**config.mk**
```make
export PLATFORM = asap7
export DESIGN_NAME = led_frame_scheduler
export DESIGN_NICKNAME = d
export VERILOG_FILES = /design/src/rtl/led_pkg.sv /design/src/rtl/ws2812_bit_encoder.sv /design/src/rtl/led_frame_scheduler.sv
export SDC_FILE = /design/constraint.sdc
export NUM_CORES = 1
export LEC_CHECK = 0
export BUFFER_PORTS_ARGS = -buffer_cell BUFx2_ASAP7_75t_R
export CORE_MARGIN = 1.2
export CORE_UTILIZATION = 55
export CORNER = BC
export DETAILED_ROUTE_END_ITERATION = 7
export PLACE_DENSITY = 0.82
export SYNTH_ARGS = -nofsm -noshare
export SYNTH_HDL_FRONTEND = slang
export SYNTH_SLANG_ARGS = --single-unit
```
**constraint.sdc**
```tcl
# times in ps, capacitances in fF
create_clock -name clk -period 318 [get_ports clk]
set_input_delay 63.6 -clock clk [delete_from_list [all_inputs] [get_ports clk]]
set_output_delay 63.6 -clock clk [all_outputs]
set_load 2 [all_outputs]
```
**src/rtl/led_pkg.sv**
```systemverilog
`default_nettype none
// ============================================================================
// Package     : led_pkg
// Description : Shared definitions for the WS2812 LED chain. Used by the frame
//               scheduler, the game engine and the animation generator. Holds
//               the GRB pixel width, default chain length and timing, the
//               scheduler state type, the requester id type and a helper that
//               derives the frame width from the LED count.
// Revision    : 1.0 - initial release
// ============================================================================
package led_pkg;

    localparam int GRB_W        = 24;
    localparam int NUM_LEDS_DEF = 5;

    // Default WS2812 timing in clk cycles
    localparam int T_BIT_DEF    = 125;
    localparam int T0H_DEF      = 40;
    localparam int T1H_DEF      = 80;
    localparam int T_RST_DEF    = 6000;

    typedef enum logic [1:0] {
        IDLE  = 2'd0,
        SEND  = 2'd1,
        LATCH = 2'd2
    } led_state_t;

    typedef enum logic {
        GAME = 1'b0,
        ANIM = 1'b1
    } req_id_t;

    // Width of a packed GRB frame for a chain of num_leds LEDs
    function automatic int frame_w(input int num_leds);
        return GRB_W * num_leds;
    endfunction

endpackage
`default_nettype wire

```
**src/rtl/ws2812_bit_encoder.sv**
```systemverilog
`default_nettype none
// ============================================================================
// Module      : ws2812_bit_encoder
// Description : WS2812 bit-slot waveform decode. Given the bit being sent and
//               the position inside its slot, gives the line level and flags
//               the last cycle of the slot. The scheduler drives it with its
//               next-state values so both results can be registered and line
//               up with the counter in the following cycle.
// Ports       : i_start    - a bit slot is active (scheduler is sending)
//               i_tx_bit   - value of the bit in the slot
//               i_tcnt     - cycle position inside the slot
//               o_dout_bit - line level for this position
//               o_bit_last - position is the final cycle of the slot
// Revision    : 1.0 - initial release
// ============================================================================
module ws2812_bit_encoder
    import led_pkg::*;
#(
    parameter int T_BIT = T_BIT_DEF,
    parameter int T0H   = T0H_DEF,
    parameter int T1H   = T1H_DEF,
    parameter int CNT_W = 13
) (
    input  logic             i_start,
    input  logic             i_tx_bit,
    input  logic [CNT_W-1:0] i_tcnt,
    output logic             o_dout_bit,
    output logic             o_bit_last
);

    localparam logic [CNT_W-1:0] c_t0h      = CNT_W'(T0H);
    localparam logic [CNT_W-1:0] c_t1h      = CNT_W'(T1H);
    localparam logic [CNT_W-1:0] c_bit_last = CNT_W'(T_BIT - 1);

    assign o_dout_bit = i_start && (i_tcnt < (i_tx_bit ? c_t1h : c_t0h));
    assign o_bit_last = i_start && (i_tcnt == c_bit_last);

endmodule
`default_nettype wire

```
**src/rtl/led_frame_scheduler.sv**
```systemverilog
`default_nettype none
// ============================================================================
// Module      : led_frame_scheduler
// Description : Shares one WS2812 GRB chain between the game frame and the
//               animation frame. Round-robin arbitration of refresh requests
//               in IDLE, latches the granted frame, shifts it out MSB-first
//               with WS2812 bit timing, then holds the line low for the chain
//               latch period before returning to IDLE.
// Ports       : clk, reset          - clock, synchronous active-high reset
//               game_req/game_frame - game refresh request and frame
//               anim_req/anim_frame - animation refresh request and frame
//               game_grant          - pulse: game frame latched
//               anim_grant          - pulse: animation frame latched
//               busy                - not in IDLE
//               dout                - serial data to the LED chain
//               frame_done          - pulse in the first IDLE cycle after latch
// Revision    : 1.0 - initial release
// ============================================================================
module led_frame_scheduler
    import led_pkg::*;
#(
    parameter int  NUM_LEDS = NUM_LEDS_DEF,
    parameter int  T_BIT    = T_BIT_DEF,
    parameter int  T0H      = T0H_DEF,
    parameter int  T1H      = T1H_DEF,
    parameter int  T_RST    = T_RST_DEF,
    localparam int FRAME_W  = frame_w(NUM_LEDS)
) (
    input  logic               clk,
    input  logic               reset,
    input  logic               game_req,
    input  logic [FRAME_W-1:0] game_frame,
    input  logic               anim_req,
    input  logic [FRAME_W-1:0] anim_frame,
    output logic               game_grant,
    output logic               anim_grant,
    output logic               busy,
    output logic               dout,
    output logic               frame_done
);

    localparam int c_tcnt_w = $clog2((T_BIT > T_RST) ? T_BIT : T_RST);
    localparam int c_idx_w  = $clog2(FRAME_W);

    localparam logic [c_idx_w-1:0]  c_idx_last = c_idx_w'(FRAME_W - 1);
    localparam logic [c_tcnt_w-1:0] c_rst_last = c_tcnt_w'(T_RST - 1);

    if (!((T0H > 0) && (T0H < T1H) && (T1H < T_BIT) && (T_RST > 0))) begin : g_param_check
        $error("led_frame_scheduler: illegal timing, need 0 < T0H < T1H < T_BIT and T_RST > 0");
    end

    led_state_t            r_state, w_state_nxt;
    req_id_t               r_last, w_last_nxt;
    logic [c_tcnt_w-1:0]   r_tcnt, w_tcnt_nxt;
    logic [c_idx_w-1:0]    r_bit_idx, w_bit_idx_nxt;
    logic [FRAME_W-1:0]    r_shift, w_shift_nxt;
    logic                  w_game_grant_nxt, w_anim_grant_nxt, w_frame_done_nxt;
    logic                  r_game_grant, r_anim_grant, r_frame_done;
    logic                  r_dout, r_busy, r_bit_last;
    logic                  w_dout_bit, w_bit_last, w_send_nxt;

    always_comb begin
        w_state_nxt      = r_state;
        w_last_nxt       = r_last;
        w_tcnt_nxt       = r_tcnt;
        w_bit_idx_nxt    = r_bit_idx;
        w_shift_nxt      = r_shift;
        w_game_grant_nxt = 1'b0;
        w_anim_grant_nxt = 1'b0;
        w_frame_done_nxt = 1'b0;
        case (r_state)
            IDLE: begin
                // Game wins when alone or when the previous grant went to anim
                if (game_req && (!anim_req || (r_last == ANIM))) begin
                    w_state_nxt      = SEND;
                    w_shift_nxt      = game_frame;
                    w_game_grant_nxt = 1'b1;
                    w_last_nxt       = GAME;
                    w_tcnt_nxt       = '0;
                    w_bit_idx_nxt    = c_idx_last;
                end else if (anim_req) begin
                    w_state_nxt      = SEND;
                    w_shift_nxt      = anim_frame;
                    w_anim_grant_nxt = 1'b1;
                    w_last_nxt       = ANIM;
                    w_tcnt_nxt       = '0;
                    w_bit_idx_nxt    = c_idx_last;
                end
            end
            SEND: begin
                if (r_bit_last) begin
                    w_tcnt_nxt = '0;
                    if (r_bit_idx != '0) begin
                        w_shift_nxt   = r_shift << 1;
                        w_bit_idx_nxt = r_bit_idx - 1'b1;
                    end else begin
                        w_state_nxt = LATCH;
                    end
                end else begin
                    w_tcnt_nxt = r_tcnt + 1'b1;
                end
            end
            LATCH: begin
                if (r_tcnt == c_rst_last) begin
                    w_state_nxt      = IDLE;
                    w_tcnt_nxt       = '0;
                    w_frame_done_nxt = 1'b1;
                end else begin
                    w_tcnt_nxt = r_tcnt + 1'b1;
                end
            end
            default: begin
                w_state_nxt = IDLE;
            end
        endcase
    end

    assign w_send_nxt = (w_state_nxt == SEND);

    // Fed with next-state values so dout and the end-of-slot flag are
    // registered alongside the counter they describe.
    ws2812_bit_encoder #(
        .T_BIT (T_BIT),
        .T0H   (T0H),
        .T1H   (T1H),
        .CNT_W (c_tcnt_w)
    ) u_bit_encoder (
        .i_start    (w_send_nxt),
        .i_tx_bit   (w_shift_nxt[FRAME_W-1]),
        .i_tcnt     (w_tcnt_nxt),
        .o_dout_bit (w_dout_bit),
        .o_bit_last (w_bit_last)
    );

    always_ff @(posedge clk) begin
        if (reset) begin
            r_state      <= IDLE;
            r_last       <= ANIM;
            r_tcnt       <= '0;
            r_bit_idx    <= '0;
            r_shift      <= '0;
            r_game_grant <= 1'b0;
            r_anim_grant <= 1'b0;
            r_frame_done <= 1'b0;
            r_dout       <= 1'b0;
            r_busy       <= 1'b0;
            r_bit_last   <= 1'b0;
        end else begin
            r_state      <= w_state_nxt;
            r_last       <= w_last_nxt;
            r_tcnt       <= w_tcnt_nxt;
            r_bit_idx    <= w_bit_idx_nxt;
            r_shift      <= w_shift_nxt;
            r_game_grant <= w_game_grant_nxt;
            r_anim_grant <= w_anim_grant_nxt;
            r_frame_done <= w_frame_done_nxt;
            r_dout       <= w_dout_bit;
            r_busy       <= (w_state_nxt != IDLE);
            r_bit_last   <= w_bit_last;
        end
    end

    assign game_grant = r_game_grant;
    assign anim_grant = r_anim_grant;
    assign busy       = r_busy;
    assign dout       = r_dout;
    assign frame_done = r_frame_done;

endmodule
`default_nettype wire

```
==> qor.txt, run 1 <==
Clock sink count: 149
Gpl congestion: 0.5617
PD cells: 13170 mW/mm^2
Hold Path Class: input pin to flip-flop
Die area: 316.4 sq um
Synth top area cells: DFFHQNx1 33%, AO22x1 12%, OA21x2 11%
Critical path launch point type: flip-flop
Top cell type's share of synthesized area: 33.36%
M4 routed WL: 268 um
Die width: 17.79 um
Post-CTS setup buffers: 0
Largest net degree at the start of global routing: 124
Tot Pwr: 2.026 mW
Ports: 249
Clk network pwr share: 37.9%
Core ar.: 231.9 sq um
Tightest Pin Transition: 176.2 ps
Largest family of logic cells by synthesized area: compound AO/OA/AOI/OAI gates
Vias in the first global route: 9532
CP Class: flip-flop to flip-flop
ANT nets after route: 0
Total CTS buffers: 17
Final core occ: 66.35%
RSZ-0062 raised after global routing: no
Final std cells w/o fill: 1442
Drt wl/cell: 1.960 um
GRT Overall Usage: 10.60%
Setup violators final: 0
Clk pin slew, worst setup/hold paths: 13 ps
Register area share after synthesis: 33.36%
Crit path largest cell delay: 51 ps
Combinational Power Share: 21.6%
Setup TNS: 0 ps
CTS tree: built
DR pass1 iterations: 4
R2r setup slk: 34 ps
Most frequent cells in the layout: 248 x BUFx2, 149 x DFFHQNx1, 146 x INVx1
Drt via density: 7.075
Fin Clk Skew: 4.288 ps
Clock latency on the worst-skew pair: 63 ps
IO Port Bufs: 248
Critical path data required time: 371 ps
Global-route wire length before repair: 4513 um
M2 wire length: 1088 um
Mean Syn Cell Area: 0.1167 sq um
Tcrit/Tclk final: 89.15%
Run status: complete, no violations
Post-Route WL: 2827 um
Via Count: 10202
Seq pwr share: 40.5%
Static leakage power: 92.06 nW
Compound-gate portion of the synthesized area: 33.93%
Switching power: 0.5622 mW
Post-Syn Nets: 1360
Row cnt: 56
P_int: 1.464 mW
WHS: 29.57 ps
Area leader, netlist: DFFHQNx1
Chip height: 17.79 um
Initial drt markers: 193
Crit Path Max Fanout: 6
Area share of and/or/nand/nor cells after synthesis: 22.21%
Share of cells above drive strength 1: 43.16%
PostCTS Resize Cnt: 0
Worst path slowest cell: OR5x2
Layout Nets: 1561
Area grow syn2layout: 18.11%
Synth warn: 1
Routed wl M3: 1278 um
Max Slew Vio Count: 0
CP Cell Sequence: OR5x2 > OR3x2 > OR4x1 > NOR2x1 > OA21x2 > OA22x2 > OA211x2 > AND5x2
Worst rel slew slack: 44.95%
Endpoint class of the critical path: flip-flop
Commonest non-fill, non-tap cell in the layout: BUFx2
Post-Synthesis Cell Area: 130.3 sq um
Starting density of the core: 56.17%
Final Hold Fails: 0
Clk buf depth: 2
Cells after DPL: 1410
Worst IR Drop VDD: 5.624 mV
Remaining global-route overflow: 0
Number of synthesized register bits: 149
Clk root buf: BUFx4
Hpwl dp: 1999 um
Max Cap Viol: 0
Xor/xnor share of the synthesized area: 0.6156%
Syn Inst Count: 1116
# DRC: 0
Netlist cell types: 34
Fmax: 3527 MHz
Antenna fix cells: 0
CTS Hold Bufs: 0
Worst endpoint data arrival time: 336 ps
Post-layout min period: 283.5 ps
H-tree Lvls: 4
Sw frac: 27.75%
Post-synthesis adder-cell area fraction: 0%
[critical path, delay by kind of cell, from the launching register on]
family          cells  cell delay (ps)
compound gates      3               61
flops               1               50
simple gates        5              161
[per-layer routing]
metal	GRT usage, %	vias to the layer above	part of all wire, %
M1	-	4163	-
M2	24.55	5272	38
M3	19.70	590	45
M4	3.227	177	9.5
M5	4.740	0	6.8
M6	0	0	0
M7	0	-	0
[stage by stage]
| stage | area [sq um] | setup WS (ps) |
|---|---|---|
| 2_1_floorplan | 130.3 | 42.40 |
| 3_3_place_gp | 147.4 | 37.71 |
| 3_5_place_dp | 147.4 | 33.50 |
| 4_1_cts | 153.8 | 35.79 |
| 5_1_grt | 153.8 | 29.53 |
| 6_report | 153.8 | 34.49 |
[path summary, 6_finish.rpt]
check,start,endpoint,depth (start not counted)
hold reg to reg,r_shift[0],r_shift[0],2
setup reg to reg,r_tcnt[3],r_bit_last,8
setup / recovery,r_tcnt[3],r_bit_last,8
hold / removal,game_frame[0],r_shift[0],4
[power groups by stage]
stage,Combinational [mW],Sequential (mW),Clock [mW]
floorplan,0.346,0.838,0
global placement,0.432,0.842,0
detailed placement,0.435,0.842,0
CTS,0.437,0.821,0.773
global route,0.460,0.823,0.794
finish,0.438,0.820,0.768
[sequential cells by signal, summed over array words and instances, names as in the netlist]
| signal | count |
|---|---|
| r_tcnt | 13 |
| r_last | 1 |
| game_grant | 1 |
| r_bit_idx | 7 |
| dout | 1 |
| r_bit_last | 1 |
| r_shift | 120 |
| frame_done | 1 |
| r_state | 2 |
| busy | 1 |
| anim_grant | 1 |
[cell usage after synthesis (all sizes together)]
cell type	count
DFFHQN	149
INV	147
OA21	136
NOR2	131
AO21	124
AO22	121
AND2	107
BUF	86
AND3	37
OR3	15
NAND2	10
OA211	8
AOI21	6
OR4	6
AND4	5
XNOR2	5
OAI21	4
OR2	4
AND5	2
AO32	2
NOR3	2
OA22	2
OA31	2
AO221	1
AO31	1
NAND3	1
OAI22	1
OR5	1
[cell families (layout without fill, tap and decap cells)]
kind of cell              count (synthesis)  count (layout)
AOI/OAI and AO/OA                       408             408
and+or+nand+nor                         321             321
buffers and inverters                   233             447
DFF                                     149             149
xor gates and xnor gates                  5               5
[layout make-up]
class	count	area, sq um
multi-input cells	734	74.01
well taps	112	3.266
flip-flops and latches	149	43.45
inverters	147	6.444
fillers	1306	78.03
clock buffers	21	4.593
repair buffers	268	20.24
clock inverters	11	1.852
(Power assumes the default switching activity.)
==> run 2, diff against run 1 <==
Settings changed: CORE_ASPECT_RATIO from default to 0.9.
==> run 2 against run 1 <==
Net effect: via count shrank 0.55%; final cell count fell by 0.42%; combinational power barely moved; sequential power about the same; utilization rose by 0.79 points; first-iteration DRC count rose by 39%; maximum frequency is 0.95% higher; wire length grew 1.6%; critical endpoint unchanged; highest routed layer unchanged.
==> qor.txt, run 2 (synthesis results as in run 1) <==
Run status: complete, no violations
Critical path depth in cells: 8
Crit path max-delay family: simple AND/OR/NAND/NOR gates
Hpwl dp: 2041 um
Antenna fix cells: 0
Tightest Pin Transition: 130.1 ps
Worst rel slew slack: 59.33%
Max FFs per register: 120
Final Hold Fails: 0
RSZ-0062 raised after global routing: no
Clk root buf: BUFx4
Via Count: 10146
Die width: 18.62 um
CTS Hold Bufs: 0
Worst path slowest cell: OR5x2
Final worst-path setup slack: 37.15 ps
Hold Path End: r_shift[0]
R2r setup slk: 37 ps
Fin Clk Skew: 9.556 ps
Final core occ: 67.14%
CP Class: flip-flop to flip-flop
Remaining global-route overflow: 0
Clk pin slew, worst setup/hold paths: 13 ps
RR Startpoint: r_tcnt[5]
Total CTS buffers: 17
Top flop regs: r_shift: 120 flops, r_tcnt: 13 flops, r_bit_idx: 7 flops
Post-Route WL: 2871 um
Worst IR Drop VDD: 7.223 mV
# DRC: 0
CTS tree: built
Fillcell total: 1270
Most frequent cells in the layout: 250 x BUFx2, 149 x DFFHQNx1, 146 x INVx1
Static leakage power: 94.03 nW
Reg-to-Reg End: r_bit_last
R2R cell count: 8
Worst endpoint data arrival time: 333 ps
GRT Overall Usage: 10.67%
P_int: 1.619 mW
Hold path start: reset
Max Cap Viol: 0
Hold Path Class: input pin to flip-flop
CP Cell Sequence: OR5x2 > OR3x2 > OR4x1 > NOR2x1 > OA21x2 > OA22x2 > OA211x2 > AND5x2
Setup TNS: 0 ps
Crit Path Max Fanout: 6
Starting density of the core: 56.38%
Setup violators final: 0
Critical path launch point type: flip-flop
PostCTS Resize Cnt: 0
Die area: 316.5 sq um
Drt via density: 7.065
Clk network pwr share: 41.9%
Combinational Power Share: 20.2%
Tcrit/Tclk final: 88.32%
Clk buf depth: 2
Tot Pwr: 2.170 mW
H-tree Lvls: 4
Drt wl/cell: 1.999 um
Vias in the first global route: 9532
Row cnt: 53
Post-layout min period: 280.8 ps
Clock sink count: 149
Seq pwr share: 37.8%
Fmax: 3561 MHz
Initial drt markers: 269
Largest net degree at the start of global routing: 124
Pre-CTS setup slack: 35.65 ps
IO Port Bufs: 248
DR pass1 iterations: 4
Global-route wire length before repair: 4461 um
Hold Path Depth: 2
Max Slew Vio Count: 0
Endpoint class of the critical path: flip-flop
Top reg by flops: r_shift
Share of cells above drive strength 1: 43.16%
Area grow syn2layout: 19.08%
Critical path data required time: 370 ps
Gpl congestion: 0.5625
Core ar.: 231.0 sq um
Commonest non-fill, non-tap cell in the layout: BUFx2
Final Instance Area: 155.1 sq um
Crit path largest cell delay: 51 ps
Layout Nets: 1561
Post-CTS setup buffers: 0
Area after DPL: 147.7 sq um
Clock latency on the worst-skew pair: 67 ps
ANT nets after route: 0
Ports: 249
PD cells: 13990 mW/mm^2
Buf/Inv on CP: 0
Chip height: 17.00 um
Switching power: 0.5509 mW
Sw frac: 25.39%
[run 2: cell types whose count changed in the layout (fill, tap and decap cells not counted)]
cell and change:
BUFx6f +2, BUFx4f -1, CKINVDCx6p67 -1, BUFx2 +2, BUFx24 +5, BUFx3 -3, INVx6 -3, INVx5 -1
[run 2: power groups by stage]
stage | Sequential, mW | Combinational (mW) | Clock, mW
2_1_floorplan | 0.838 | 0.346 | 0
3_3_place_gp | 0.842 | 0.434 | 0
3_5_place_dp | 0.842 | 0.437 | 0
4_1_cts | 0.822 | 0.439 | 0.910
5_1_grt | 0.824 | 0.461 | 0.935
6_report | 0.821 | 0.439 | 0.910
[run 2: per-layer routing]
metal | global-route usage [%] | share of wire, % | routed length, um
M3 | 19.57 | 44 | 1268
M6 | 0 | 0 | 0
M5 | 4.188 | 6.7 | 192
M2 | 25.45 | 40 | 1143
M4 | 3.263 | 9.3 | 266
M7 | 0 | 0 | 0
[run 2: through the flow]
step	hold WS, ps	cells
floorplan	43.72	1116
global placement	45.36	1404
detailed placement	46.04	1404
CTS	26.32	1436
global route	24.70	1436
finish	27.81	1436
[run 2: area by class of cell]
class / count / area, sq um / share of cell area, %
Inverter: 147 / 6.444 / 4.155
Multi-Input combinational cell: 734 / 74.01 / 47.71
Timing Repair Buffer: 268 / 20.70 / 13.35
Clock buffer: 26 / 6.371 / 4.108
Tap cell: 106 / 3.091 / 1.993
Sequential cell: 149 / 43.45 / 28.01
Clock inverter: 6 / 1.050 / 0.6768
[run 2: worst register-to-register path, stage delays in order (launching register included)]
cell      delay (ps)
DFFHQNx1          47
OR5x2             52
OR3x2             36
OR4x1             37
NOR2x1            10
OA21x2            20
OA22x2            19
OA211x2           22
AND5x2            30
[run 2: worst max path at each step]
stage,from,endpoint
finish,r_tcnt[5],r_bit_last
detailed placement,r_tcnt[5],r_bit_last
floorplan,r_tcnt[3],r_bit_last
global route,r_tcnt[5],r_bit_last
global placement,r_tcnt[5],r_bit_last
CTS,r_tcnt[5],r_bit_last
==> run 3, diff against run 2 <==
Settings changed: SETUP_SLACK_MARGIN from default to 40.0.
==> run 3 against run 2 <==
Net effect: worst hold slack gained 1.0 ps; critical path depth is the same; sequential share of layout area shrank 0.056 points; combinational power is essentially flat; clock skew is essentially flat; sequential cell count is the same; wire length grew 0.14%; global-route usage is essentially flat; utilization grew 0.16 points; clock power is essentially flat; final cell count grew 0.28%; die area is the same; critical path type unchanged; critical endpoint unchanged; largest cell class unchanged.
==> qor.txt, run 3 (synthesis results as in run 1) <==
Vias in the first global route: 9534
Most frequent cells in the layout: 250 x BUFx2, 148 x DFFHQNx1, 146 x INVx1
Clock latency on the worst-skew pair: 67 ps
CP Class: flip-flop to flip-flop
Initial drt markers: 268
IO Port Bufs: 248
GRT Overall Usage: 10.67%
Worst IR Drop VDD: 7.179 mV
Worst endpoint data arrival time: 324 ps
CTS tree: built
Area grow syn2layout: 19.36%
Worst path slowest cell: OR5x2
Crit path largest cell delay: 47 ps
CP Cell Sequence: OR5x2 > OR3x2 > OR4x1 > NOR2x1 > OA21x2 > OA22x2 > OA211x2 > AND5x2
Max Slew Vio Count: 0
ANT nets after route: 0
Die width: 18.62 um
Largest net degree at the start of global routing: 124
Seq. cell area: 43.46 sq um
DR pass1 iterations: 4
Critical path launch point type: flip-flop
Total CTS buffers: 17
Die area: 316.5 sq um
Setup TNS: 0 ps
Top reg by flops: r_shift
Via Count: 10175
# DRC: 0
Max Cap Viol: 0
Chip height: 17.00 um
Post-layout min period: 272.2 ps
Crit Path Max Fanout: 6
Drt wl/cell: 1.997 um
Row cnt: 53
H-tree Lvls: 4
Tightest Pin Transition: 132.7 ps
Ports: 249
PD cells: 13940 mW/mm^2
Tcrit/Tclk final: 85.60%
Fillcell total: 1267
Hold Path Class: input pin to flip-flop
Setup violators final: 0
Endpoint class of the critical path: flip-flop
Max FFs per register: 120
Hpwl dp: 2041 um
Run status: complete, no violations
Clock sink count: 149
Share of cells above drive strength 1: 43.40%
Commonest non-fill, non-tap cell in the layout: BUFx2
Multi-input gate area: 74.01 sq um
Static leakage power: 94.71 nW
Gpl congestion: 0.5625
Clk root buf: BUFx4
Global-route wire length before repair: 4463 um
Final std cells w/o fill: 1440
Clk pin slew, worst setup/hold paths: 13 ps
Top flop regs: r_shift: 120 flops, r_tcnt: 13 flops, r_bit_idx: 7 flops
Fin Clk Skew: 9.579 ps
Remaining global-route overflow: 0
Worst rel slew slack: 58.54%
Fmax: 3674 MHz
Clk buf depth: 2
Post-Route WL: 2875 um
CTS Hold Bufs: 0
RSZ-0062 raised after global routing: no
Antenna fix cells: 0
Cells after DPL: 1404
Layout Nets: 1565
Starting density of the core: 56.38%
R2r setup slk: 46 ps
Core ar.: 231.0 sq um
Critical path data required time: 370 ps
Final Hold Fails: 0
Drt via density: 7.066
## run 3: metal layers
metal	GRT usage (%)	routed length, um	share of wire [%]	vias to the layer above
M4	3.263	268	9.3	163
M2	25.47	1141	40	5239
M6	0	0	0	0
M7	0	0	0	-
M1	-	-	-	4171
M5	4.188	190	6.6	0
M3	19.57	1274	44	602
## run 3: worst paths after layout
path | startpoint | endpoint | cells past startpoint
max | r_tcnt[2] | r_bit_last | 8
min | reset | r_shift[0] | 2
max reg2reg | r_tcnt[2] | r_bit_last | 8
min reg2reg | r_shift[0] | r_shift[0] | 2
## run 3: per-stage QoR
step | utilization, % | hold slack [ps] | cell area, sq um | worst slack (ps) | total power, mW
2_1_floorplan | - | 43.72 | 130.3 | 42.40 | 1.184
3_3_place_gp | 63.92 | 45.36 | 147.7 | 39.30 | 1.276
3_5_place_dp | 63.92 | 46.04 | 147.7 | 35.65 | 1.279
4_1_cts | 67.14 | 26.32 | 155.1 | 40.46 | 2.171
5_1_grt | 67.29 | 24.70 | 155.5 | 40.23 | 2.219
6_report | 67.29 | 28.81 | 155.5 | 45.79 | 2.168
## run 3: cell type report
| type | count | area share (%) |
|---|---|---|
| Clock buffer | 26 | 4.098 |
| Clock inverter | 6 | 0.6752 |
| Inverter | 147 | 4.145 |
| Multi-Input combinational cell | 734 | 47.60 |
| Sequential cell | 149 | 27.95 |
| Tap cell | 106 | 1.988 |
| Timing Repair Buffer | 272 | 13.54 |
## run 3: repair_timing
| action | CTS | global route |
|---|---|---|
| setup buffers | 0 | 4 |
| setup endpoints to repair | 1 | 1 |
| pin swaps | 1 | 1 |
| gates resized for setup | 0 | 1 |
## run 3: critical path: cells and delay by family, from the launching register on
family / cells / cell delay, ps
flops: 1 / 44
compound gates: 3 / 61
simple gates: 5 / 156
## run 3: power breakdown
part | leakage, nW | internal, mW | switching [mW] | total, mW
Clock | 6.78 | 0.592 | 0.315 | 0.908
Sequential | 24.2 | 0.782 | 0.0396 | 0.821
Combinational | 63.7 | 0.245 | 0.194 | 0.439
